This run uses the IHP SG13G2 PDK with a modified .lib file. The gates' delay, capacitance and power values were changed, so the results differ from those of the original IHP SG13G2. The other PDK files (.lef, .gds, wire RC) are unchanged.

`src/rtl/control_pkg.sv`:
```
// Shared definitions for the multicycle MIPS control path: opcodes, ALUOp codes,
// datapath select codes, FSM state encoding and the packed control word.
package control_pkg;

  localparam logic [5:0] OP_RTYPE = 6'b000000;
  localparam logic [5:0] OP_LW    = 6'b100011;
  localparam logic [5:0] OP_SW    = 6'b101011;
  localparam logic [5:0] OP_BEQ   = 6'b000100;
  localparam logic [5:0] OP_J     = 6'b000010;
  localparam logic [5:0] OP_ADDI  = 6'b001000;

  // ALUControl also decodes these, so the values must stay in sync with it
  localparam logic [2:0] ALUOP_ADD   = 3'b000;
  localparam logic [2:0] ALUOP_SUB   = 3'b001;
  localparam logic [2:0] ALUOP_FUNCT = 3'b010;

  localparam logic [1:0] SRCB_REG    = 2'b00;
  localparam logic [1:0] SRCB_FOUR   = 2'b01;
  localparam logic [1:0] SRCB_IMM    = 2'b10;
  localparam logic [1:0] SRCB_IMMSH2 = 2'b11;

  localparam logic [1:0] PCSRC_ALU    = 2'b00;
  localparam logic [1:0] PCSRC_ALUOUT = 2'b01;
  localparam logic [1:0] PCSRC_JUMP   = 2'b10;

  typedef enum logic [3:0] {
    IDLE, FETCH, DECODE, MEMADR, MEMRD, MEMWB, MEMWR,
    RTEXEC, RTWB, ADDIEXEC, ADDIWB, BRANCH, JUMP
  } state_t;

  typedef struct packed {
    logic       pc_write;
    logic       pc_write_cond;
    logic       i_or_d;
    logic       mem_read;
    logic       mem_write;
    logic       ir_write;
    logic       mem_to_reg;
    logic       reg_dst;
    logic       reg_write;
    logic       alu_src_a;
    logic [1:0] alu_src_b;
    logic [1:0] pc_source;
    logic [2:0] data_uc;
  } ctrl_t;

  function automatic logic is_supported(input logic [5:0] op);
    return (op == OP_RTYPE) || (op == OP_LW) || (op == OP_SW) ||
           (op == OP_BEQ) || (op == OP_J) || (op == OP_ADDI);
  endfunction

endpackage

```
`src/rtl/multicycle_control_unit_if.sv`:
```
// Control-unit to datapath bundle: the latched opcode and memory ready come in,
// every enable/select and the ALUOp code go out.
interface multicycle_control_unit_if;
  logic [5:0] Opcode;
  logic       mem_ready;
  logic       PCWrite;
  logic       PCWriteCond;
  logic       IorD;
  logic       MemRead;
  logic       MemWrite;
  logic       IRWrite;
  logic       MemtoReg;
  logic       RegDst;
  logic       RegWrite;
  logic       ALUSrcA;
  logic [1:0] ALUSrcB;
  logic [1:0] PCSource;
  logic [2:0] dataUC;
  logic       illegal_op;

  modport master (
    input  Opcode, mem_ready,
    output PCWrite, PCWriteCond, IorD, MemRead, MemWrite, IRWrite, MemtoReg,
           RegDst, RegWrite, ALUSrcA, ALUSrcB, PCSource, dataUC, illegal_op
  );

  modport slave (
    output Opcode, mem_ready,
    input  PCWrite, PCWriteCond, IorD, MemRead, MemWrite, IRWrite, MemtoReg,
           RegDst, RegWrite, ALUSrcA, ALUSrcB, PCSource, dataUC, illegal_op
  );
endinterface

```
`src/rtl/control_output_decoder.sv`:
```
// Combinational map from FSM state (plus qualified mem_ready in FETCH) to the
// datapath control word.
module control_output_decoder
  import control_pkg::*;
(
  input  state_t state,
  input  logic   mem_ok,
  output ctrl_t  ctrl
);

  always_comb begin
    ctrl = '0;
    unique case (state)
      FETCH: begin
        ctrl.mem_read  = 1'b1;
        ctrl.alu_src_b = SRCB_FOUR;
        ctrl.data_uc   = ALUOP_ADD;
        ctrl.pc_source = PCSRC_ALU;
        // IR and PC must only load on the cycle the fetch actually completes
        ctrl.ir_write  = mem_ok;
        ctrl.pc_write  = mem_ok;
      end
      DECODE: begin
        ctrl.alu_src_b = SRCB_IMMSH2;
        ctrl.data_uc   = ALUOP_ADD;
      end
      MEMADR, ADDIEXEC: begin
        ctrl.alu_src_a = 1'b1;
        ctrl.alu_src_b = SRCB_IMM;
        ctrl.data_uc   = ALUOP_ADD;
      end
      MEMRD: begin
        ctrl.mem_read = 1'b1;
        ctrl.i_or_d   = 1'b1;
      end
      MEMWB: begin
        ctrl.reg_write  = 1'b1;
        ctrl.mem_to_reg = 1'b1;
      end
      MEMWR: begin
        ctrl.mem_write = 1'b1;
        ctrl.i_or_d    = 1'b1;
      end
      RTEXEC: begin
        ctrl.alu_src_a = 1'b1;
        ctrl.alu_src_b = SRCB_REG;
        ctrl.data_uc   = ALUOP_FUNCT;
      end
      RTWB: begin
        ctrl.reg_write = 1'b1;
        ctrl.reg_dst   = 1'b1;
      end
      ADDIWB: ctrl.reg_write = 1'b1;
      BRANCH: begin
        ctrl.alu_src_a     = 1'b1;
        ctrl.alu_src_b     = SRCB_REG;
        ctrl.data_uc       = ALUOP_SUB;
        ctrl.pc_write_cond = 1'b1;
        ctrl.pc_source     = PCSRC_ALUOUT;
      end
      JUMP: begin
        ctrl.pc_write  = 1'b1;
        ctrl.pc_source = PCSRC_JUMP;
      end
      default: ctrl = '0;
    endcase
  end

endmodule

```
`src/rtl/multicycle_control_unit.sv`:
```
// Main multicycle MIPS control FSM: state register, opcode-driven next-state
// logic and the sticky illegal-opcode flag; outputs come from the decoder.
module multicycle_control_unit
  import control_pkg::*;
#(
  parameter bit USE_MEM_READY = 1'b1
) (
  input logic                    clk,
  input logic                    rst_n,
  multicycle_control_unit_if.master bus
);

  state_t state, next_state;
  ctrl_t  ctrl;
  logic   mem_ok;
  logic   illegal_q;

  assign mem_ok = USE_MEM_READY ? bus.mem_ready : 1'b1;

  always_ff @(posedge clk or negedge rst_n) begin
    if (!rst_n) state <= IDLE;
    else        state <= next_state;
  end

  always_comb begin
    next_state = state;
    unique case (state)
      IDLE:   next_state = FETCH;
      FETCH:  if (mem_ok) next_state = DECODE;
      DECODE: begin
        unique case (bus.Opcode)
          OP_LW, OP_SW: next_state = MEMADR;
          OP_RTYPE:     next_state = RTEXEC;
          OP_ADDI:      next_state = ADDIEXEC;
          OP_BEQ:       next_state = BRANCH;
          OP_J:         next_state = JUMP;
          default:      next_state = FETCH;
        endcase
      end
      MEMADR:   next_state = (bus.Opcode == OP_LW) ? MEMRD : MEMWR;
      MEMRD:    if (mem_ok) next_state = MEMWB;
      MEMWR:    if (mem_ok) next_state = FETCH;
      RTEXEC:   next_state = RTWB;
      ADDIEXEC: next_state = ADDIWB;
      MEMWB, RTWB, ADDIWB, BRANCH, JUMP: next_state = FETCH;
      default:  next_state = IDLE;
    endcase
  end

  // Unsupported opcodes are skipped (PC already advanced) but remembered until reset
  always_ff @(posedge clk or negedge rst_n) begin
    if (!rst_n)
      illegal_q <= 1'b0;
    else if (state == DECODE && !is_supported(bus.Opcode))
      illegal_q <= 1'b1;
  end

  control_output_decoder u_decoder (
    .state  (state),
    .mem_ok (mem_ok),
    .ctrl   (ctrl)
  );

  assign bus.PCWrite     = ctrl.pc_write;
  assign bus.PCWriteCond = ctrl.pc_write_cond;
  assign bus.IorD        = ctrl.i_or_d;
  assign bus.MemRead     = ctrl.mem_read;
  assign bus.MemWrite    = ctrl.mem_write;
  assign bus.IRWrite     = ctrl.ir_write;
  assign bus.MemtoReg    = ctrl.mem_to_reg;
  assign bus.RegDst      = ctrl.reg_dst;
  assign bus.RegWrite    = ctrl.reg_write;
  assign bus.ALUSrcA     = ctrl.alu_src_a;
  assign bus.ALUSrcB     = ctrl.alu_src_b;
  assign bus.PCSource    = ctrl.pc_source;
  assign bus.dataUC      = ctrl.data_uc;
  assign bus.illegal_op  = illegal_q;

endmodule

```
`src/flat_wrapper.sv`:
```
// flat-port wrapper written by rule: the top's interface ports become plain ports
module multicycle_control_unit_flat import control_pkg::*;
#(
  parameter bit USE_MEM_READY = 1'b1
)
  (clk, rst_n, bus_Opcode, bus_mem_ready, bus_PCWrite, bus_PCWriteCond, bus_IorD, bus_MemRead, bus_MemWrite, bus_IRWrite, bus_MemtoReg, bus_RegDst, bus_RegWrite, bus_ALUSrcA, bus_ALUSrcB, bus_PCSource, bus_dataUC, bus_illegal_op);
  multicycle_control_unit_if bus_i ();
  input logic clk;
  input logic rst_n;
  input wire logic [$bits(bus_i.Opcode)-1:0] bus_Opcode;
  input wire logic [$bits(bus_i.mem_ready)-1:0] bus_mem_ready;
  output wire logic [$bits(bus_i.PCWrite)-1:0] bus_PCWrite;
  output wire logic [$bits(bus_i.PCWriteCond)-1:0] bus_PCWriteCond;
  output wire logic [$bits(bus_i.IorD)-1:0] bus_IorD;
  output wire logic [$bits(bus_i.MemRead)-1:0] bus_MemRead;
  output wire logic [$bits(bus_i.MemWrite)-1:0] bus_MemWrite;
  output wire logic [$bits(bus_i.IRWrite)-1:0] bus_IRWrite;
  output wire logic [$bits(bus_i.MemtoReg)-1:0] bus_MemtoReg;
  output wire logic [$bits(bus_i.RegDst)-1:0] bus_RegDst;
  output wire logic [$bits(bus_i.RegWrite)-1:0] bus_RegWrite;
  output wire logic [$bits(bus_i.ALUSrcA)-1:0] bus_ALUSrcA;
  output wire logic [$bits(bus_i.ALUSrcB)-1:0] bus_ALUSrcB;
  output wire logic [$bits(bus_i.PCSource)-1:0] bus_PCSource;
  output wire logic [$bits(bus_i.dataUC)-1:0] bus_dataUC;
  output wire logic [$bits(bus_i.illegal_op)-1:0] bus_illegal_op;
  assign bus_i.Opcode = bus_Opcode;
  assign bus_i.mem_ready = bus_mem_ready;
  assign bus_PCWrite = bus_i.PCWrite;
  assign bus_PCWriteCond = bus_i.PCWriteCond;
  assign bus_IorD = bus_i.IorD;
  assign bus_MemRead = bus_i.MemRead;
  assign bus_MemWrite = bus_i.MemWrite;
  assign bus_IRWrite = bus_i.IRWrite;
  assign bus_MemtoReg = bus_i.MemtoReg;
  assign bus_RegDst = bus_i.RegDst;
  assign bus_RegWrite = bus_i.RegWrite;
  assign bus_ALUSrcA = bus_i.ALUSrcA;
  assign bus_ALUSrcB = bus_i.ALUSrcB;
  assign bus_PCSource = bus_i.PCSource;
  assign bus_dataUC = bus_i.dataUC;
  assign bus_illegal_op = bus_i.illegal_op;
  multicycle_control_unit #(.USE_MEM_READY(USE_MEM_READY)) u_core (.clk(clk), .rst_n(rst_n), .bus(bus_i));
endmodule
```
`config.mk`:
```
export PLATFORM = ihp-sg13g2
export DESIGN_NAME = multicycle_control_unit_flat
export DESIGN_NICKNAME = d
export VERILOG_FILES = /design/src/rtl/control_pkg.sv /design/src/rtl/multicycle_control_unit_if.sv /design/src/rtl/control_output_decoder.sv /design/src/rtl/multicycle_control_unit.sv /design/src/flat_wrapper.sv
export SDC_FILE = /design/constraint.sdc
export NUM_CORES = 1
export LEC_CHECK = 0
export BUFFER_PORTS_ARGS = -buffer_cell sg13g2_buf_2
export CAP_MARGIN = 25
export CORE_AREA = 20 20 83 86
export DETAILED_ROUTE_END_ITERATION = 8
export DIE_AREA = 0 0 103 106
export GPL_TIMING_DRIVEN = 0
export LIB_FILES = /design/modified/sg13g2_stdcell_typ_1p20V_25C.lib
export PLACE_DENSITY = 0.55
export SKIP_CTS_REPAIR_TIMING = 1
export SLEW_MARGIN = 20
export SYNTH_ARGS = -nofsm -noshare
export SYNTH_HDL_FRONTEND = slang
export SYNTH_SLANG_ARGS = --single-unit
```
`constraint.sdc`:
```
create_clock -name clk -period 0.8 [get_ports clk]
set_input_delay 0.16 -clock clk [delete_from_list [all_inputs] [get_ports clk]]
set_output_delay 0.16 -clock clk [all_outputs]
set_load 0.1 [all_outputs]
```
`ihp-sg13g2_excerpts/config.mk`:
```
# Excerpt of ihp-sg13g2/config.mk
# A value set with ?= is a default, which the design's own settings replace.
export DONT_USE_CELLS += \
sg13g2_lgcp_1 \
sg13g2_sighold \
sg13g2_slgcp_1 \
sg13g2_dfrbp_2
export IO_PLACER_V ?= Metal2
export IO_PLACER_H ?= Metal3
export CORE_MARGIN ?= 17.5
export PLACE_DENSITY ?= 0.65
export MIN_ROUTING_LAYER    ?= Metal2
export MAX_ROUTING_LAYER    ?= Metal5
```
`ihp-sg13g2_excerpts/tech.lef`:
```
# Excerpt of ihp-sg13g2/lef/sg13g2_tech.lef
LAYER Metal1
  TYPE ROUTING ;
  DIRECTION HORIZONTAL ;
  PITCH 0.42 ;
  WIDTH 0.16 ;
END Metal1
LAYER Metal2
  TYPE ROUTING ;
  DIRECTION VERTICAL ;
  PITCH 0.48 ;
  WIDTH 0.20 ;
END Metal2
LAYER Metal3
  TYPE ROUTING ;
  DIRECTION HORIZONTAL ;
  PITCH 0.42 ;
  WIDTH 0.20 ;
END Metal3
LAYER Metal4
  TYPE ROUTING ;
  DIRECTION VERTICAL ;
  PITCH 0.48 ;
  WIDTH 0.20 ;
END Metal4
LAYER Metal5
  TYPE ROUTING ;
  DIRECTION HORIZONTAL ;
  PITCH 0.42 ;
  WIDTH 0.20 ;
END Metal5
# Excerpt of ihp-sg13g2/lef/sg13g2_stdcell.lef
SITE CoreSite
  CLASS CORE ;
  SIZE 0.48 BY 3.78 ;
END CoreSite
```
`ihp-sg13g2_excerpts/setRC.tcl`:
```
# Excerpt of ihp-sg13g2/setRC.tcl
# kohm/um and pF/um, for estimates until the routed wires are extracted.
set_layer_rc -layer Metal2 -resistance 2.53519E-03 -capacitance 1.69121E-04
set_layer_rc -layer Metal3 -resistance 1.54329E-03 -capacitance 1.82832E-04
set_layer_rc -layer Metal4 -resistance 6.31424E-04 -capacitance 1.66454E-04
set_layer_rc -layer Metal5 -resistance 6.84051E-04 -capacitance 8.57431E-05
set_wire_rc -signal -resistance 2.07259E-03 -capacitance 1.73072E-04
set_wire_rc -clock -resistance 2.48603E-03 -capacitance 1.44812E-04
```
`ihp-sg13g2_excerpts/modified/cells.lib`:
```
/* Modified .lib (not the original IHP SG13G2 values) */
/* Excerpt of the modified library that the flow read. Cells: for some kinds of gate, the type with
   the most total area after synthesis (run 1). Some cells of the worst setup path after layout (run
   1) are included. Delay tables are given for some arcs of that path, cut to the rows and columns
   near its slews and loads. The other tables are samples, cut to their first index points. Other
   cells, attributes and tables are omitted. */
/* /design/modified/sg13g2_stdcell_typ_1p20V_25C.lib (modified) */
library (sg13g2_stdcell_typ_1p20V_25C) {
  delay_model : table_lookup;
  capacitive_load_unit (1,pf);
  leakage_power_unit : "1pW";
  time_unit : "1ns";
  voltage_unit : "1V";
  input_threshold_pct_fall : 50;
  input_threshold_pct_rise : 50;
  nom_voltage : 1.2;
  output_threshold_pct_fall : 50;
  output_threshold_pct_rise : 50;
  slew_lower_threshold_pct_fall : 20;
  slew_lower_threshold_pct_rise : 20;
  slew_upper_threshold_pct_fall : 80;
  slew_upper_threshold_pct_rise : 80;
  power_lut_template (POWER_7x7ds1) {
    variable_1 : input_transition_time;
    variable_2 : total_output_net_capacitance;
  }
  lu_table_template (TIMING_DELAY_7x7ds1) {
    variable_1 : input_net_transition;
    variable_2 : total_output_net_capacitance;
  }
  power_lut_template (passive_POWER_7x1ds1) {
    variable_1 : input_transition_time;
  }
  cell (sg13g2_a21oi_1) {
    area : 9.072;
    cell_leakage_power : 147.675;
    pin (Y) {
      direction : "output";
      function : "!((A1*A2)+B1)";
      timing () {
        related_pin : "A1";
        timing_sense : negative_unate;
        timing_type : combinational;
        cell_rise (TIMING_DELAY_7x7ds1) {
          index_1 ("0.0186, 0.0966, 0.174");
          index_2 ("0.001, 0.0234");
          values ( \
            "0.0318989, 0.121518", \
            "0.0494005, 0.14359", \
            "0.0589809, 0.162147" \
          );
        }
      }
    }
    pin (A1) {
      direction : "input";
      capacitance : 0.00358656;
    }
    pin (A2) {
      direction : "input";
      capacitance : 0.00362889;
    }
    pin (B1) {
      direction : "input";
      capacitance : 0.00342517;
    }
  }
  cell (sg13g2_and3_1) {
    area : 12.7008;
    cell_leakage_power : 243.459;
    pin (X) {
      direction : "output";
      function : "(A*B*C)";
      timing () {
        related_pin : "A";
        timing_sense : positive_unate;
        timing_type : combinational;
        cell_rise (TIMING_DELAY_7x7ds1) {
          index_1 ("0.0186, 0.0966");
          index_2 ("0.001, 0.0234");
          values ( \
            "0.0836074, 0.153922", \
            "0.113181, 0.183971" \
          );
        }
      }
    }
    pin (A) {
      direction : "input";
      capacitance : 0.00220608;
    }
    pin (B) {
      direction : "input";
      capacitance : 0.00218754;
    }
    pin (C) {
      direction : "input";
      capacitance : 0.00219456;
    }
  }
  cell (sg13g2_buf_2) {
    area : 9.072;
    pin (X) {
      direction : "output";
      function : "A";
      timing () {
        related_pin : "A";
        timing_sense : positive_unate;
        timing_type : combinational;
        cell_fall (TIMING_DELAY_7x7ds1) {
          index_1 ("0.0186, 0.0966");
          index_2 ("0.001, 0.0468, 0.078");
          values ( \
            "0.0341867, 0.0686381, 0.0883154", \
            "0.0545041, 0.0896834, 0.109408" \
          );
        }
      }
    }
    pin (A) {
      direction : "input";
      capacitance : 0.0028288;
    }
  }
  cell (sg13g2_buf_8) {
    area : 23.5872;
    cell_leakage_power : 1572.41;
    pin (X) {
      direction : "output";
      function : "A";
      internal_power () {
        related_pin : "A";
        rise_power (POWER_7x7ds1) {
          index_1 ("0.0186, 0.0966, 0.174");
          index_2 ("0.001, 0.1872, 0.312");
          values ( \
            "0.0568352, 0.0633354, 0.0636642", \
            "0.0557157, 0.0602135, 0.0617688", \
            "0.0564153, 0.0592721, 0.0596273" \
          );
        }
      }
    }
    pin (A) {
      direction : "input";
      capacitance : 0.00925104;
    }
  }
  cell (sg13g2_dfrbpq_1) {
    area : 48.9888;
    cell_leakage_power : 643.25;
    pin (Q) {
      direction : "output";
      function : "IQ";
    }
    pin (CLK) {
      direction : "input";
      capacitance : 0.00301895;
      internal_power () {
        rise_power (passive_POWER_7x1ds1) {
          index_1 ("0.0186, 0.0966");
          values ( \
            "0.013698, 0.013219" \
          );
        }
      }
    }
    pin (D) {
      direction : "input";
      capacitance : 0.00154739;
    }
    pin (RESET_B) {
      direction : "input";
      capacitance : 0.00554446;
    }
    ff (IQ,IQN) {
      clear : "RESET_B'";
      clocked_on : "CLK";
      next_state : "D";
    }
  }
  cell (sg13g2_dfrbpq_2) {
    area : 50.8032;
    pin (Q) {
      direction : "output";
      function : "IQ";
      timing () {
        related_pin : "CLK";
        timing_sense : non_unate;
        timing_type : rising_edge;
        cell_fall (TIMING_DELAY_7x7ds1) {
          index_1 ("0.0186, 0.0966, 0.174");
          index_2 ("0.001, 0.0468, 0.078");
          values ( \
            "0.0984096, 0.13521, 0.155895", \
            "0.12058, 0.157338, 0.178045", \
            "0.135516, 0.172271, 0.19298" \
          );
        }
      }
    }
    pin (CLK) {
      direction : "input";
      capacitance : 0.00302918;
    }
    pin (D) {
      direction : "input";
      capacitance : 0.00155138;
    }
    pin (RESET_B) {
      direction : "input";
      capacitance : 0.00559248;
    }
    ff (IQ,IQN) {
      clear : "RESET_B'";
      clocked_on : "CLK";
      next_state : "D";
    }
  }
  cell (sg13g2_inv_1) {
    area : 5.4432;
    cell_leakage_power : 91.3546;
    pin (Y) {
      direction : "output";
      function : "!(A)";
      timing () {
        related_pin : "A";
        timing_sense : negative_unate;
        timing_type : combinational;
        cell_rise (TIMING_DELAY_7x7ds1) {
          index_1 ("0.0186, 0.0966, 0.174");
          index_2 ("0.001, 0.0234");
          values ( \
            "0.0160405, 0.0662196", \
            "0.0310701, 0.0993556", \
            "0.0385783, 0.125603" \
          );
        }
      }
    }
    pin (A) {
      direction : "input";
      capacitance : 0.0029248;
    }
  }
  cell (sg13g2_mux2_1) {
    area : 18.144;
    cell_leakage_power : 349.801;
    pin (X) {
      direction : "output";
      function : "(!S*A0)+(S*A1)";
      timing () {
        related_pin : "A0";
        timing_sense : positive_unate;
        timing_type : combinational;
        cell_rise (TIMING_DELAY_7x7ds1) {
          index_1 ("0.0186, 0.0966");
          index_2 ("0.001, 0.0234");
          values ( \
            "0.0412141, 0.0780547", \
            "0.0597405, 0.0967547" \
          );
        }
      }
    }
    pin (A0) {
      direction : "input";
      capacitance : 0.0030308;
    }
    pin (A1) {
      direction : "input";
      capacitance : 0.00314422;
    }
    pin (S) {
      direction : "input";
      capacitance : 0.00550484;
    }
  }
  cell (sg13g2_nand2_1) {
    area : 7.2576;
    cell_leakage_power : 228.3;
    pin (Y) {
      direction : "output";
      function : "!(A*B)";
    }
    pin (A) {
      direction : "input";
      capacitance : 0.00285707;
    }
    pin (B) {
      direction : "input";
      capacitance : 0.00294834;
    }
  }
  cell (sg13g2_nand2b_2) {
    area : 14.5152;
    pin (Y) {
      direction : "output";
      function : "!(!A_N*B)";
      timing () {
        related_pin : "A_N";
        timing_sense : positive_unate;
        timing_type : combinational;
        cell_fall (TIMING_DELAY_7x7ds1) {
          index_1 ("0.0186, 0.0966, 0.174");
          index_2 ("0.001, 0.0468");
          values ( \
            "0.0437911, 0.0978812", \
            "0.0636412, 0.117848", \
            "0.0772403, 0.132114" \
          );
        }
      }
    }
    pin (A_N) {
      direction : "input";
      capacitance : 0.00217768;
    }
    pin (B) {
      direction : "input";
      capacitance : 0.0055595;
    }
  }
  cell (sg13g2_nor2_1) {
    area : 7.2576;
    cell_leakage_power : 232.186;
    pin (Y) {
      direction : "output";
      function : "!(A+B)";
      internal_power () {
        related_pin : "B";
        rise_power (POWER_7x7ds1) {
          index_1 ("0.0186, 0.0966");
          index_2 ("0.001, 0.0234");
          values ( \
            "0.00281261, 0.00333868", \
            "0.00270757, 0.00301975" \
          );
        }
      }
    }
    pin (A) {
      direction : "input";
      capacitance : 0.00322312;
    }
    pin (B) {
      direction : "input";
      capacitance : 0.0030942;
    }
  }
  cell (sg13g2_nor3_2) {
    area : 16.3296;
    pin (Y) {
      direction : "output";
      function : "!(A+B+C)";
      timing () {
        related_pin : "A";
        timing_sense : negative_unate;
        timing_type : combinational;
        cell_rise (TIMING_DELAY_7x7ds1) {
          index_1 ("0.0186, 0.0966");
          index_2 ("0.001, 0.0468, 0.078");
          values ( \
            "0.0495725, 0.194904, 0.292399", \
            "0.0673722, 0.214328, 0.312176" \
          );
        }
      }
    }
    pin (A) {
      direction : "input";
      capacitance : 0.00610527;
    }
    pin (B) {
      direction : "input";
      capacitance : 0.00609691;
    }
    pin (C) {
      direction : "input";
      capacitance : 0.00590616;
    }
  }
  cell (sg13g2_o21ai_1) {
    area : 9.072;
    cell_leakage_power : 226.686;
    pin (Y) {
      direction : "output";
      function : "!((A1+A2)*B1)";
      timing () {
        related_pin : "A1";
        timing_sense : negative_unate;
        timing_type : combinational;
        cell_rise (TIMING_DELAY_7x7ds1) {
          index_1 ("0.0186, 0.0966");
          index_2 ("0.001, 0.0234");
          values ( \
            "0.0347576, 0.116286", \
            "0.0495811, 0.133137" \
          );
        }
      }
    }
    pin (A1) {
      direction : "input";
      capacitance : 0.00377614;
    }
    pin (A2) {
      direction : "input";
      capacitance : 0.00374147;
    }
    pin (B1) {
      direction : "input";
      capacitance : 0.00359479;
    }
  }
  cell (sg13g2_or2_1) {
    area : 9.072;
    cell_leakage_power : 256.216;
    pin (X) {
      direction : "output";
      function : "(A+B)";
    }
    pin (A) {
      direction : "input";
      capacitance : 0.00214781;
    }
    pin (B) {
      direction : "input";
      capacitance : 0.00199849;
    }
  }
  cell (sg13g2_or2_2) {
    area : 10.8864;
    pin (X) {
      direction : "output";
      function : "(A+B)";
      timing () {
        related_pin : "B";
        timing_sense : positive_unate;
        timing_type : combinational;
        cell_rise (TIMING_DELAY_7x7ds1) {
          index_1 ("0.0186, 0.0966");
          index_2 ("0.001, 0.0468");
          values ( \
            "0.0457502, 0.097674", \
            "0.0746746, 0.127327" \
          );
        }
      }
    }
    pin (A) {
      direction : "input";
      capacitance : 0.0021368;
    }
    pin (B) {
      direction : "input";
      capacitance : 0.00198676;
    }
  }
  cell (sg13g2_tielo) {
    area : 7.2576;
    cell_leakage_power : 120.902;
    pin (L_LO) {
      direction : "output";
      function : "0";
    }
  }
  cell (sg13g2_xor2_1) {
    area : 14.5152;
    cell_leakage_power : 399.205;
    pin (X) {
      direction : "output";
      function : "(A^B)";
      timing () {
        related_pin : "A";
        timing_sense : non_unate;
        timing_type : combinational;
        cell_rise (TIMING_DELAY_7x7ds1) {
          index_1 ("0.0186, 0.0966");
          index_2 ("0.001, 0.0234");
          values ( \
            "0.0387593, 0.12584", \
            "0.0576441, 0.147686" \
          );
        }
      }
    }
    pin (A) {
      direction : "input";
      capacitance : 0.00660706;
    }
    pin (B) {
      direction : "input";
      capacitance : 0.00590595;
    }
  }
}
```
(results with the modified .lib)
* Word-level counts from Yosys, hierarchy flattened
Index checks and enable logic that the tools add are counted.
** Word-level totals
- Register bits :: 5
- Latch bits :: 0
- Memory bits (writable) :: 0
- ROM bits :: 0
- Logic and storage cells :: 58
- Memories kept :: 0
** Operators by class
- Add/sub/neg operators :: 0
- Multiply operators :: 0
- Div/mod/pow operators :: 0
- Order comparisons :: 0
- Eq/ne operators :: 20
- Shift operators :: 0
- Muxes and demuxes :: 19
- Bitwise gates (word level) :: 0
- Reductions and logical operators :: 17
** Operators by type and width (number)
- 4-bit one-hot mux with 8 select lines :: 1
- 4-bit equality test (second input constant) :: 5
- 4-bit one-hot mux with 5 select lines :: 1
- 4-bit by 3-bit equality test with 1-bit output (second input constant) :: 4
- 6-bit equality test (second input constant) :: 2
- 4-bit 2-to-1 mux :: 3
- 1-bit 2-to-1 mux :: 9
- 4-bit by 2-bit equality test with 1-bit output (second input constant) :: 2
- 2-bit one-hot mux with 2 select lines :: 2
- 2-bit OR reduction :: 4
- 6-bit by 2-bit equality test with 1-bit output (second input constant) :: 1
- 6-bit by 3-bit equality test with 1-bit output (second input constant) :: 1
- 6-bit by 4-bit equality test with 1-bit output (second input constant) :: 1
- 6-bit zero test :: 1
- 2-bit inequality test (second input constant) :: 3
- 2-bit one-hot mux with 3 select lines :: 1
- 6-bit OR reduction :: 1
- 1-bit logical OR :: 5
- 4-bit by 1-bit equality test with 1-bit output (second input constant) :: 1
- 4-bit zero test :: 1
- 4-bit OR reduction :: 1
- 3-bit AND reduction :: 1
- 3-bit OR reduction :: 1
- 2-bit 2-to-1 mux :: 1
- 3 further kinds :: 3

* Logic depth before layout (Yosys ltp)
Gate-level depths: netlist (run 1).
- Depth after elaboration :: 8
- Mapped depth :: 5
- Depth with buffers taken out :: 4

* Cells and area by module
A second synthesis (run 1) with hierarchy kept.
** Second synthesis, totals
- Cell total of the unflattened synthesis :: 88
- Area, all modules :: 1148.4 µm²
** Modules (own cells, without submodules)
- multicycle_control_unit :: times used 1, cells each 53, area an instance 756.5 µm², sequential area each 244.9 µm²
- control_output_decoder :: times used 1, cells each 35, area an instance 391.9 µm², sequential area each 0.0 µm²

* Worst setup path before layout (run 1)
No wires, ideal clock.
- Kind :: flip-flop to output port
- From :: register u_core.state[3]
- To :: output port bus_PCWrite
- Data arrival time :: 976 ps
- Required time :: 640 ps
- Setup slack :: -336 ps
- Stages on the path, launching flop included :: 5
- Path through :: dfrbpq_1 buf_2 nand2b_1 nor2_1 or2_1
** On the way
- Longest elaborated chain between the ends :: 2
- Elaborated cells between the ends (all ways) :: 3
- Classes of those cells :: eq/ne (2); mux (1)
** RTL lines
- start: declaration :: RTL line multicycle_control_unit.sv:13 : state_t state, next_state;
- start signal: assignment :: RTL line multicycle_control_unit.sv:22 : else state <= next_state;
- 4-bit equality test / 4-bit by 1-bit equality test with 1-bit output (equally long branches) :: RTL line control_output_decoder.sv:13 : unique case (state)
- 1-bit one-hot mux with 2 select lines (*) :: RTL line control_output_decoder.sv:13
- end: declaration :: RTL line flat_wrapper.sv:12 : output wire logic [$bits(bus_i.PCWrite)-1:0] bus_PCWrite;
Mark *: on every way between the ends. The rest lies on a longest branch, timed or not.

* Worst setup path after layout (run 1)
- From :: register u_core.state[2]
- To :: output port bus_PCWrite
The elaborated chain is that of the path after synthesis.

* The excerpt's cells in the synthesized netlist (run 1)
** Cells by type
- dfrbpq_1 :: number 5, area 244.9 µm²
- buf_8 :: number 3, area 70.8 µm²
- nor2_1 :: number 9, area 65.3 µm²
- a21oi_1 :: number 7, area 63.5 µm²
- nand2_1 :: number 5, area 36.3 µm²
- o21ai_1 :: number 4, area 36.3 µm²
- nor3_2 :: number 2, area 32.7 µm²
- xor2_1 :: number 2, area 29.0 µm²
- or2_1 :: number 3, area 27.2 µm²
- and3_1 :: number 2, area 25.4 µm²
- mux2_1 :: number 1, area 18.1 µm²
- inv_1 :: number 3, area 16.3 µm²
- nand2b_2 :: number 1, area 14.5 µm²
- buf_2 :: number 1, area 9.1 µm²
- tielo :: number 1, area 7.3 µm²
- other types (13) :: number 27, area 273.9 µm²
- total :: number 76, area 970.6 µm²

* Cell delays on the worst setup path of the routed design (run 1)
Extracted parasitics: loads include the wires, and delays are computed at the effective capacitance, not at the whole load.
** Launch
- Kind :: flip-flop to output port
- Clock arrival at the launching flip-flop :: 0.0748 ns
** Arcs
- dfrbpq_2 :: pins CLK to Q, edges rise to fall, input wire delay 0.0000 ns, slew at the input 0.0203 ns, fanout 3, output load 0.0195 pF, arc delay 0.1136 ns
- buf_8 :: pins A to X, edges fall to fall, input wire delay 0.0002 ns, slew at the input 0.0252 ns, fanout 3, output load 0.0139 pF, arc delay 0.0396 ns
- buf_2 :: pins A to X, edges fall to fall, input wire delay 0.0001 ns, slew at the input 0.0117 ns, fanout 8, output load 0.0350 pF, arc delay 0.0577 ns
- nand2b_2 :: pins A_N to Y, edges fall to fall, input wire delay 0.0001 ns, slew at the input 0.0366 ns, fanout 5, output load 0.0273 pF, arc delay 0.0791 ns
- nor3_2 :: pins A to Y, edges fall to rise, input wire delay 0.0004 ns, slew at the input 0.0485 ns, fanout 2, output load 0.0076 pF, arc delay 0.0772 ns
- or2_2 :: pins B to X, edges rise to rise, input wire delay 0.0001 ns, slew at the input 0.0624 ns, fanout 1, output load 0.0047 pF, arc delay 0.0663 ns
- buf_4 :: pins A to X, edges rise to rise, input wire delay 0.0000 ns, slew at the input 0.0185 ns, fanout 1, output load 0.1032 pF, arc delay 0.0843 ns
** End of the path
- Data arrival time :: 0.5960 ns
- Required time :: 0.6400 ns
- Setup slack :: 0.0440 ns

(results with the modified .lib)
==> results.ini, run 1 <==
[timing]
period_needed_ns=0.756
setup_slack_ns=0.0441
max-slew-margin-rel_pct=95.0
worst_slew_pin_slew_ns=0.125
fmax_ghz=1.32
hold_viol=0
fin_skew_ns=0.000396
setup_violations=0
tns_ns=0
rsz0062_at_grt=false
period_share_pct=94.5
maxSlewViolCount=0
drv_fanout=0

[detailed_routing]
first_iter_violations=63
firstDrtPassIters=4
routed_wl_um=2590
ant_nets=0
avgRoutedWirePerCell_um=23.7
vias=617
drcViolationCount=0
viasPerCell=5.66

[job]
maxCapViolCount=0

[logic_synthesis]
yosys_warnings=1
synthCells=76
seq_area_frac_synth_pct=25.2
synth.top_cell.area_share_pct=25.2
ys_top_cells_by_area=dfrbpq_1 25%, buf_8 7.3%, nor2_1 6.7%, a21oi_1 6.5%, a21o_1 3.9%
syn-cell-area_um2=971
synthFlopType=dfrbpq_1
yosysUniqueCellTypes=28
postSynthAreaPerCell_um2=12.8
synth_top_area_cell=dfrbpq_1
syn-num-nets=85
synth_seq_cells=5

[clocking]
cts_sinks=5
htree_levels=1
clk_latency_ns=0.08
cts_root_buffer=buf_2
cts_buffers=3
cts_tree=built
clockBufferDepth=2
path_clk_slew_ns=0.02

[global_route]
grt_pass1_vias=656
grt_pass1_wl_um=3920
grt_overflow=0
grt.total_usage_pct=3.29
grt_max_degree=9
antenna_found_initial=0

[final_layout]
diodes=0
multiInputGateArea_um2=621
drive_above_1_share_pct=44.0
syn_to_final_growth_pct=36.8
filler_cell_count=273
regArea_um2=250
finalNetCount=119

[hold_path]
hold_class=flip-flop to flip-flop

[setup_path]
worstPathRequired_ns=0.64
end_kind=output port
worstPathArrival_ns=0.60
start_kind=flip-flop
crit_type=flip-flop to output port
cp_max_fo=8

[die]
core-area_mm2=0.00377
nWellTaps=0
die_w_um=103
ios=27
die_y_um=106
start_util_pct=25.7
core.rowCount=16
die_area_mm2=0.0109

[power_and_ir_drop]
p_comb_share_pct=74.5
total_power_mw=3.27
p_int_mw=1.62
powerDensity_mw_per_mm2=2460
p_clk_share_pct=5.6
switching_share_pct=50.4
max-vdd-ir-drop_uv=14100
leakagePower_nw=329
pwr-share-seq_pct=19.9
switchingPower_mw=1.65

[placement]
routabilityCongestion=0.531
numPortBuffers=25
dpl.hpwl_um=2170
post-place-ws_ns=0.0468

[outcome]
outcome=finished clean

cell usage after synthesis, types with 3 or more instances:
library cell,count
dfrbpq_1,5
buf_8,3
or2_1,3
inv_1,3
nor4_1,3
nand2_1,5
a21o_1,3
nor2_1,9
o21ai_1,4
nand2b_1,3
buf_1,3
a21oi_1,7
sequential cells by signal (all words and copies together), names as in the netlist:
signal,flops
u_core.bus.illegal_op,1
u_core.state,4
kinds of logic (layout without fill, tap and decap cells):
| logic type | Yosys count | after routing | share of synthesized area, % |
|---|---|---|---|
| and+or+nand+nor | 40 | 40 | 39.1 |
| AOI/OAI and AO/OA | 17 | 17 | 17.9 |
| buffers and inverters | 10 | 43 | 12.2 |
| DFF | 5 | 5 | 25.2 |
| xor gates and xnor gates | 2 | 2 | 2.99 |
| other | 1 | 1 | 0.748 |
| muxes | 1 | 1 | 1.87 |
power groups by stage:
stage | Combinational (mW) | Clock, mW | Sequential [mW]
final | 2.43 | 0.183 | 0.649
after global routing | 2.55 | 0.206 | 0.661
after CTS | 2.35 | 0.189 | 0.646
after detailed placement | 2.35 | 0 | 0.647
after global placement | 2.30 | 0 | 0.645
after floorplan | 1.82 | 0 | 0.656
worst paths after layout:
| kind | start | to | slack (ns) | cells after the start |
|---|---|---|---|---|
| setup / recovery | u_core.state[2] | bus_PCWrite | 0.04 | 6 |
| hold / removal | u_core.bus.illegal_op | u_core.bus.illegal_op | 0.17 | 1 |
| setup reg to reg | u_core.state[0] | u_core.state[1] | 0.26 | 5 |
| hold reg to reg | u_core.bus.illegal_op | u_core.bus.illegal_op | 0.17 | 1 |
| max in group asynchronous | rst_n | u_core.bus.illegal_op | 0.59 | 1 |
| min in group asynchronous | rst_n | u_core.state[3] | 0.20 | 1 |
area by class of cell:
class	count	share of cell area [%]
clock inverters	1	0.410
multi-input cells	60	46.7
repair buffers	29	21.4
flip-flops and latches	5	18.9
tie cells	1	0.546
plain buffers	7	8.74
clock buffers	3	2.05
inverters	3	1.23
layout by cell type, fill, tap and decap left out, types with 3 or more instances in the layout:
cell,synthesis,final
buf_2,1,25
a21oi_1,7,7
buf_4,0,7
nor2_1,9,6
nand2_1,5,5
nor2_2,1,4
inv_1,3,4
o21ai_1,4,4
buf_1,3,4
buf_8,3,3
nor4_1,3,3
dfrbpq_2,0,3
worst max-delay path, stage by stage, from the launching register on:
cell,delay (ns)
dfrbpq_2,0.11
buf_8,0.04
buf_2,0.06
nand2b_2,0.08
nor3_2,0.08
or2_2,0.07
buf_4,0.08
through the flow:
stage	std cells	util (%)	hold slack (ns)	instance area [um^2]
2_1_floorplan	76	-	0.199	1010
3_3_place_gp	101	32.6	0.169	1230
3_5_place_dp	105	33.4	0.168	1260
4_1_cts	109	34.3	0.172	1290
5_1_grt	109	35.2	0.180	1330
6_report	109	35.2	0.169	1330
layer usage:
| metal | track usage (%) | part of all wire, % | wire, um | up-vias |
|---|---|---|---|---|
| Metal1 | - | - | - | 329 |
| Metal2 | 7.72 | 51 | 1310 | 286 |
| Metal3 | 5.73 | 49 | 1280 | 2 |
| Metal4 | 0 | 0.19 | 5 | 0 |
| Metal5 | 0 | 0 | 0 | - |
(Power assumes the default switching activity.)
==> run 2: changes to the inputs <==
Settings changed: REMOVE_ABC_BUFFERS set to 1.
Clock period 0.8 ns to 0.84 ns, I/O delays scaled along.
(results with the modified .lib)
==> run 2 against run 1 <==
Against the previous run: cell count decreased by 3.7%; clock skew about the same; global-route usage decreased by 0.13 points; flip-flop and latch count unchanged; first-iteration DRC count decreased by 25%; utilization decreased by 3.3 points; largest cell class unchanged; highest routed layer unchanged.
==> results.ini, run 2 (synthesis gave the netlist of run 1 again) <==
[clocking]
clk_latency_ns=0.08
cts_sinks=5
cts_buffers=3
clockBufferDepth=2
htree_levels=1
cts_tree=built
path_clk_slew_ns=0.02
cts_root_buffer=buf_2

[timing]
fin_skew_ns=0.0000590
period_share_pct=92.9
fmax_ghz=1.28
worst_slew_pin_slew_ns=0.123
rsz0062_at_grt=false
max-slew-margin-rel_pct=95.1
drv_fanout=0
maxSlewViolCount=0
hold_viol=0
finalHoldWorstSlack_ns=0.171
setup_violations=0
period_needed_ns=0.780

[setup_path]
r2r_slack_ns=0.28
worstPathArrival_ns=0.61
worstPathRequired_ns=0.67
crit_type=flip-flop to output port
end_kind=output port
cp_max_fo=8
path_cells=buf_1 > or2_1 > and3_1 > buf_4
worst_r2r_endpoint=u_core.state[3]
start_kind=flip-flop
r2r-start=u_core.state[0]
r2r_cells=6
startpoint=u_core.state[1]
slowest_stage=dfrbpq_1
max_stage_delay_ns=0.13

[final_layout]
finalNetCount=115
syn_to_final_growth_pct=23.9
regMostFlops=u_core.state
drive_above_1_share_pct=32.4
diodes=0
fin_util_pct=31.9
final_cell_area_mm2=0.00120
largest_reg_flops=4
filler_cell_count=262
final_cell_mix=26 x buf_2, 9 x nor2_1, 7 x a21oi_1
final_common_cell=buf_2

[die]
die_area_mm2=0.0109
die_y_um=106
core.rowCount=16
nWellTaps=0
core-area_mm2=0.00377
die_w_um=103
ios=27
start_util_pct=25.7

[placement]
routabilityCongestion=0.552
dpl.hpwl_um=2050
placed_cell_area_mm2=0.00115
numPortBuffers=25

[hold_path]
worstHoldPathCells=1
hold_start=u_core.bus.illegal_op
hold_class=flip-flop to flip-flop
hold_end=u_core.bus.illegal_op

[power_and_ir_drop]
leakagePower_nw=345
max-vdd-ir-drop_uv=9790
total_power_mw=2.83
powerDensity_mw_per_mm2=2350

[outcome]
outcome=finished clean

[detailed_routing]
metal2Wirelength_um=1270
avgRoutedWirePerCell_um=23.2
route.metal3.wl_um=1160
ant_nets=0
vias=593
routed_wl_um=2440
viasPerCell=5.65
wl_metal4_um=15
drcViolationCount=0
first_iter_violations=47
firstDrtPassIters=4

[global_route]
grt_max_degree=9
grt.total_usage_pct=3.17
grt_pass1_wl_um=3770
grt_overflow=0
grt_pass1_vias=637
antenna_found_initial=0

[job]
maxCapViolCount=0

run 2: cell type report:
cell class	count	area, um^2	share of cell area, %
clock buffer	3	27.2	2.26
sequential	5	245	20.4
multi-input combinational	60	606	50.4
tie	1	7.26	0.603
clock inverter	1	5.44	0.452
inverter	3	16.3	1.36
timing repair buffer	32	296	24.6
run 2: where the power goes:
group / switching [mW] / internal, mW
clock network: 0.0644 / 0.114
registers: 0.0325 / 0.550
logic: 1.41 / 0.656
run 2: worst max-delay path: cells and delay by family, from the launching register on:
kind	cells	cell delay (ns)
buffers and inverters	2	0.18
flip-flops	1	0.13
AND/OR/NAND/NOR	2	0.22
run 2: per-layer routing:
layer   track usage (%)  share of wire (%)  vias to the layer above
Metal2             7.82                 52                      267
Metal4                0               0.62                        0
Metal1                -                  -                      320
Metal5                0                  0                        -
Metal3             5.23                 47                        6
run 2: how the worst max path moves through the flow:
stage | slack (ns) | endpoint
2_1_floorplan | -0.83 | bus_PCSource[0]
3_3_place_gp | 0.13 | bus_ALUSrcA
3_5_place_dp | 0.07 | bus_PCWrite
4_1_cts | -0.02 | bus_PCWrite
5_1_grt | 0.0008 | bus_PCWrite
6_report | 0.06 | bus_ALUSrcA
run 2: metrics by stage:
stage	instances	setup WS [ns]	TNS [ns]
after floorplan	69	-0.827	-3.29
after global placement	94	0.126	0
after detailed placement	101	0.0705	0
after CTS	105	-0.0222	-0.0224
after global routing	105	0.000776	0
final	105	0.0599	0
==> run 3: changes to the inputs <==
Settings changed: CELL_PAD_IN_SITES_DETAIL_PLACEMENT set to 1, CELL_PAD_IN_SITES_GLOBAL_PLACEMENT set to 1, HOLD_SLACK_MARGIN set to 0.02, PLACE_DENSITY 0.55 to 0.68.
(results with the modified .lib)
==> run 3 against run 2 <==
Against the previous run: final area shrank 0.45%; cell count unchanged; sequential power increased by 1%; largest cell class unchanged; critical endpoint unchanged; largest power group unchanged.
==> results.ini, run 3 (synthesis gave the netlist of run 1 again) <==
[die]
ios=27
die_y_um=106
die_w_um=103
core-area_mm2=0.00377
nWellTaps=0
core.rowCount=16
die_area_mm2=0.0109
start_util_pct=25.7

[setup_path]
r2r-start=u_core.state[2]
startpoint=u_core.state[1]
worstPathArrival_ns=0.59
cp_max_fo=8
start_kind=flip-flop
crit_type=flip-flop to output port
path_cells=buf_2 > or2_1 > and3_1 > buf_4
slowest_stage=dfrbpq_1
r2r_cells=5
cp_num_buf_inv=2
r2r_slack_ns=0.30
worstPathRequired_ns=0.67
crit_cells=4
end_kind=output port
path_delay_family=simple AND/OR/NAND/NOR gates
worst_r2r_endpoint=u_core.state[1]
max_stage_delay_ns=0.14

[final_layout]
diodes=0
largest_reg_flops=4
final_cell_mix=26 x buf_2, 9 x nor2_1, 7 x a21oi_1
drive_above_1_share_pct=31.4
filler_cell_count=306
finalNetCount=115
regMostFlops=u_core.state
syn_to_final_growth_pct=23.4
final_common_cell=buf_2

[timing]
fmax_ghz=1.31
finalHoldWorstSlack_ns=0.171
setup_violations=0
maxSlewViolCount=0
period_needed_ns=0.761
drv_fanout=0
fin_skew_ns=0.00118
tns_ns=0
worst_slew_pin_slew_ns=0.122
period_share_pct=90.6
setup_slack_ns=0.0787
rsz0062_at_grt=false
hold_viol=0
max-slew-margin-rel_pct=95.1

[clocking]
htree_levels=1
clk_latency_ns=0.08
cts_sinks=5
path_clk_slew_ns=0.02
cts_tree=built
cts_buffers=3
cts_root_buffer=buf_2
clockBufferDepth=2

[placement]
numPortBuffers=25
post-place-ws_ns=0.0976
dpl.hpwl_um=2200
routabilityCongestion=0.554

[detailed_routing]
drcViolationCount=0
ant_nets=0
firstDrtPassIters=2
viasPerCell=5.62
first_iter_violations=23
vias=590
routed_wl_um=2600
avgRoutedWirePerCell_um=24.8

[power_and_ir_drop]
p_int_mw=1.31
powerDensity_mw_per_mm2=2360
switchingPower_mw=1.52
p_comb_share_pct=73.0
p_clk_share_pct=6.2
switching_share_pct=53.7
leakagePower_nw=323
max-vdd-ir-drop_uv=7390
pwr-share-seq_pct=20.9

[global_route]
grt_max_degree=9
grt_overflow=0
grt_pass1_wl_um=4080
grt_pass1_vias=673
antenna_found_initial=0
grt.total_usage_pct=3.33

[hold_path]
hold_end=u_core.bus.illegal_op
hold_start=u_core.bus.illegal_op
hold_class=flip-flop to flip-flop
worstHoldPathCells=1

[outcome]
outcome=finished clean

[job]
maxCapViolCount=0

[run 3: changes by cell type in the layout (fill, tap and decap cells not counted)]
cell	before	now
nand2b_2	2	1
nand2b_1	2	3
[run 3: area by class of cell]
cell class	instances	area (um^2)	area share, %
multi-input cells	60	601	50.2
repair buffers	32	296	24.7
flip-flops and latches	5	245	20.5
clock buffers	3	27.2	2.27
inverters	3	16.3	1.36
tie cells	1	7.26	0.606
clock inverters	1	5.44	0.455
[run 3: per-layer routing]
| layer | track usage, % | wire (um) | up-vias | share of wire (%) |
|---|---|---|---|---|
| Metal1 | - | - | 320 | - |
| Metal2 | 8.14 | 1380 | 268 | 53 |
| Metal3 | 5.56 | 1210 | 2 | 47 |
| Metal4 | 0 | 2 | 0 | 0.077 |
| Metal5 | 0 | 0 | - | 0 |
[run 3: worst reg2reg max path, stage delays in order (launching register included)]
cell	delay, ns
dfrbpq_1	0.10
buf_1	0.09
nand2b_1	0.08
nor3_1	0.10
a21oi_1	0.04
a22oi_1	0.05
[run 3: how the worst max path moves through the flow]
stage                            endpoint  slack [ns]
after global placement        bus_ALUSrcA        0.12
after detailed placement      bus_ALUSrcA         0.1
after CTS                     bus_ALUSrcA        0.01
after floorplan           bus_PCSource[0]       -0.83
after global routing         bus_RegWrite        0.02
final                         bus_ALUSrcA        0.08
[run 3: power by group through the flow]
stage          sequential, mW  combinational [mW]  clock (mW)
2_1_floorplan           0.685                1.40           0
3_3_place_gp            0.722                1.80           0
3_5_place_dp            0.594                2.02           0
4_1_cts                 0.593                2.02       0.178
5_1_grt                 0.601                2.17       0.190
6_report                0.590                2.06       0.174
[run 3: metrics by stage]
step / util [%] / cells / instance area [um^2] / power [mW]
final: 31.7 / 105 / 1200 / 2.83
after global routing: 31.7 / 105 / 1200 / 2.97
after CTS: 31.3 / 105 / 1180 / 2.80
after detailed placement: 30.4 / 101 / 1150 / 2.61
after global placement: 29.0 / 94 / 1100 / 2.52
after floorplan: - / 69 / 869 / 2.08
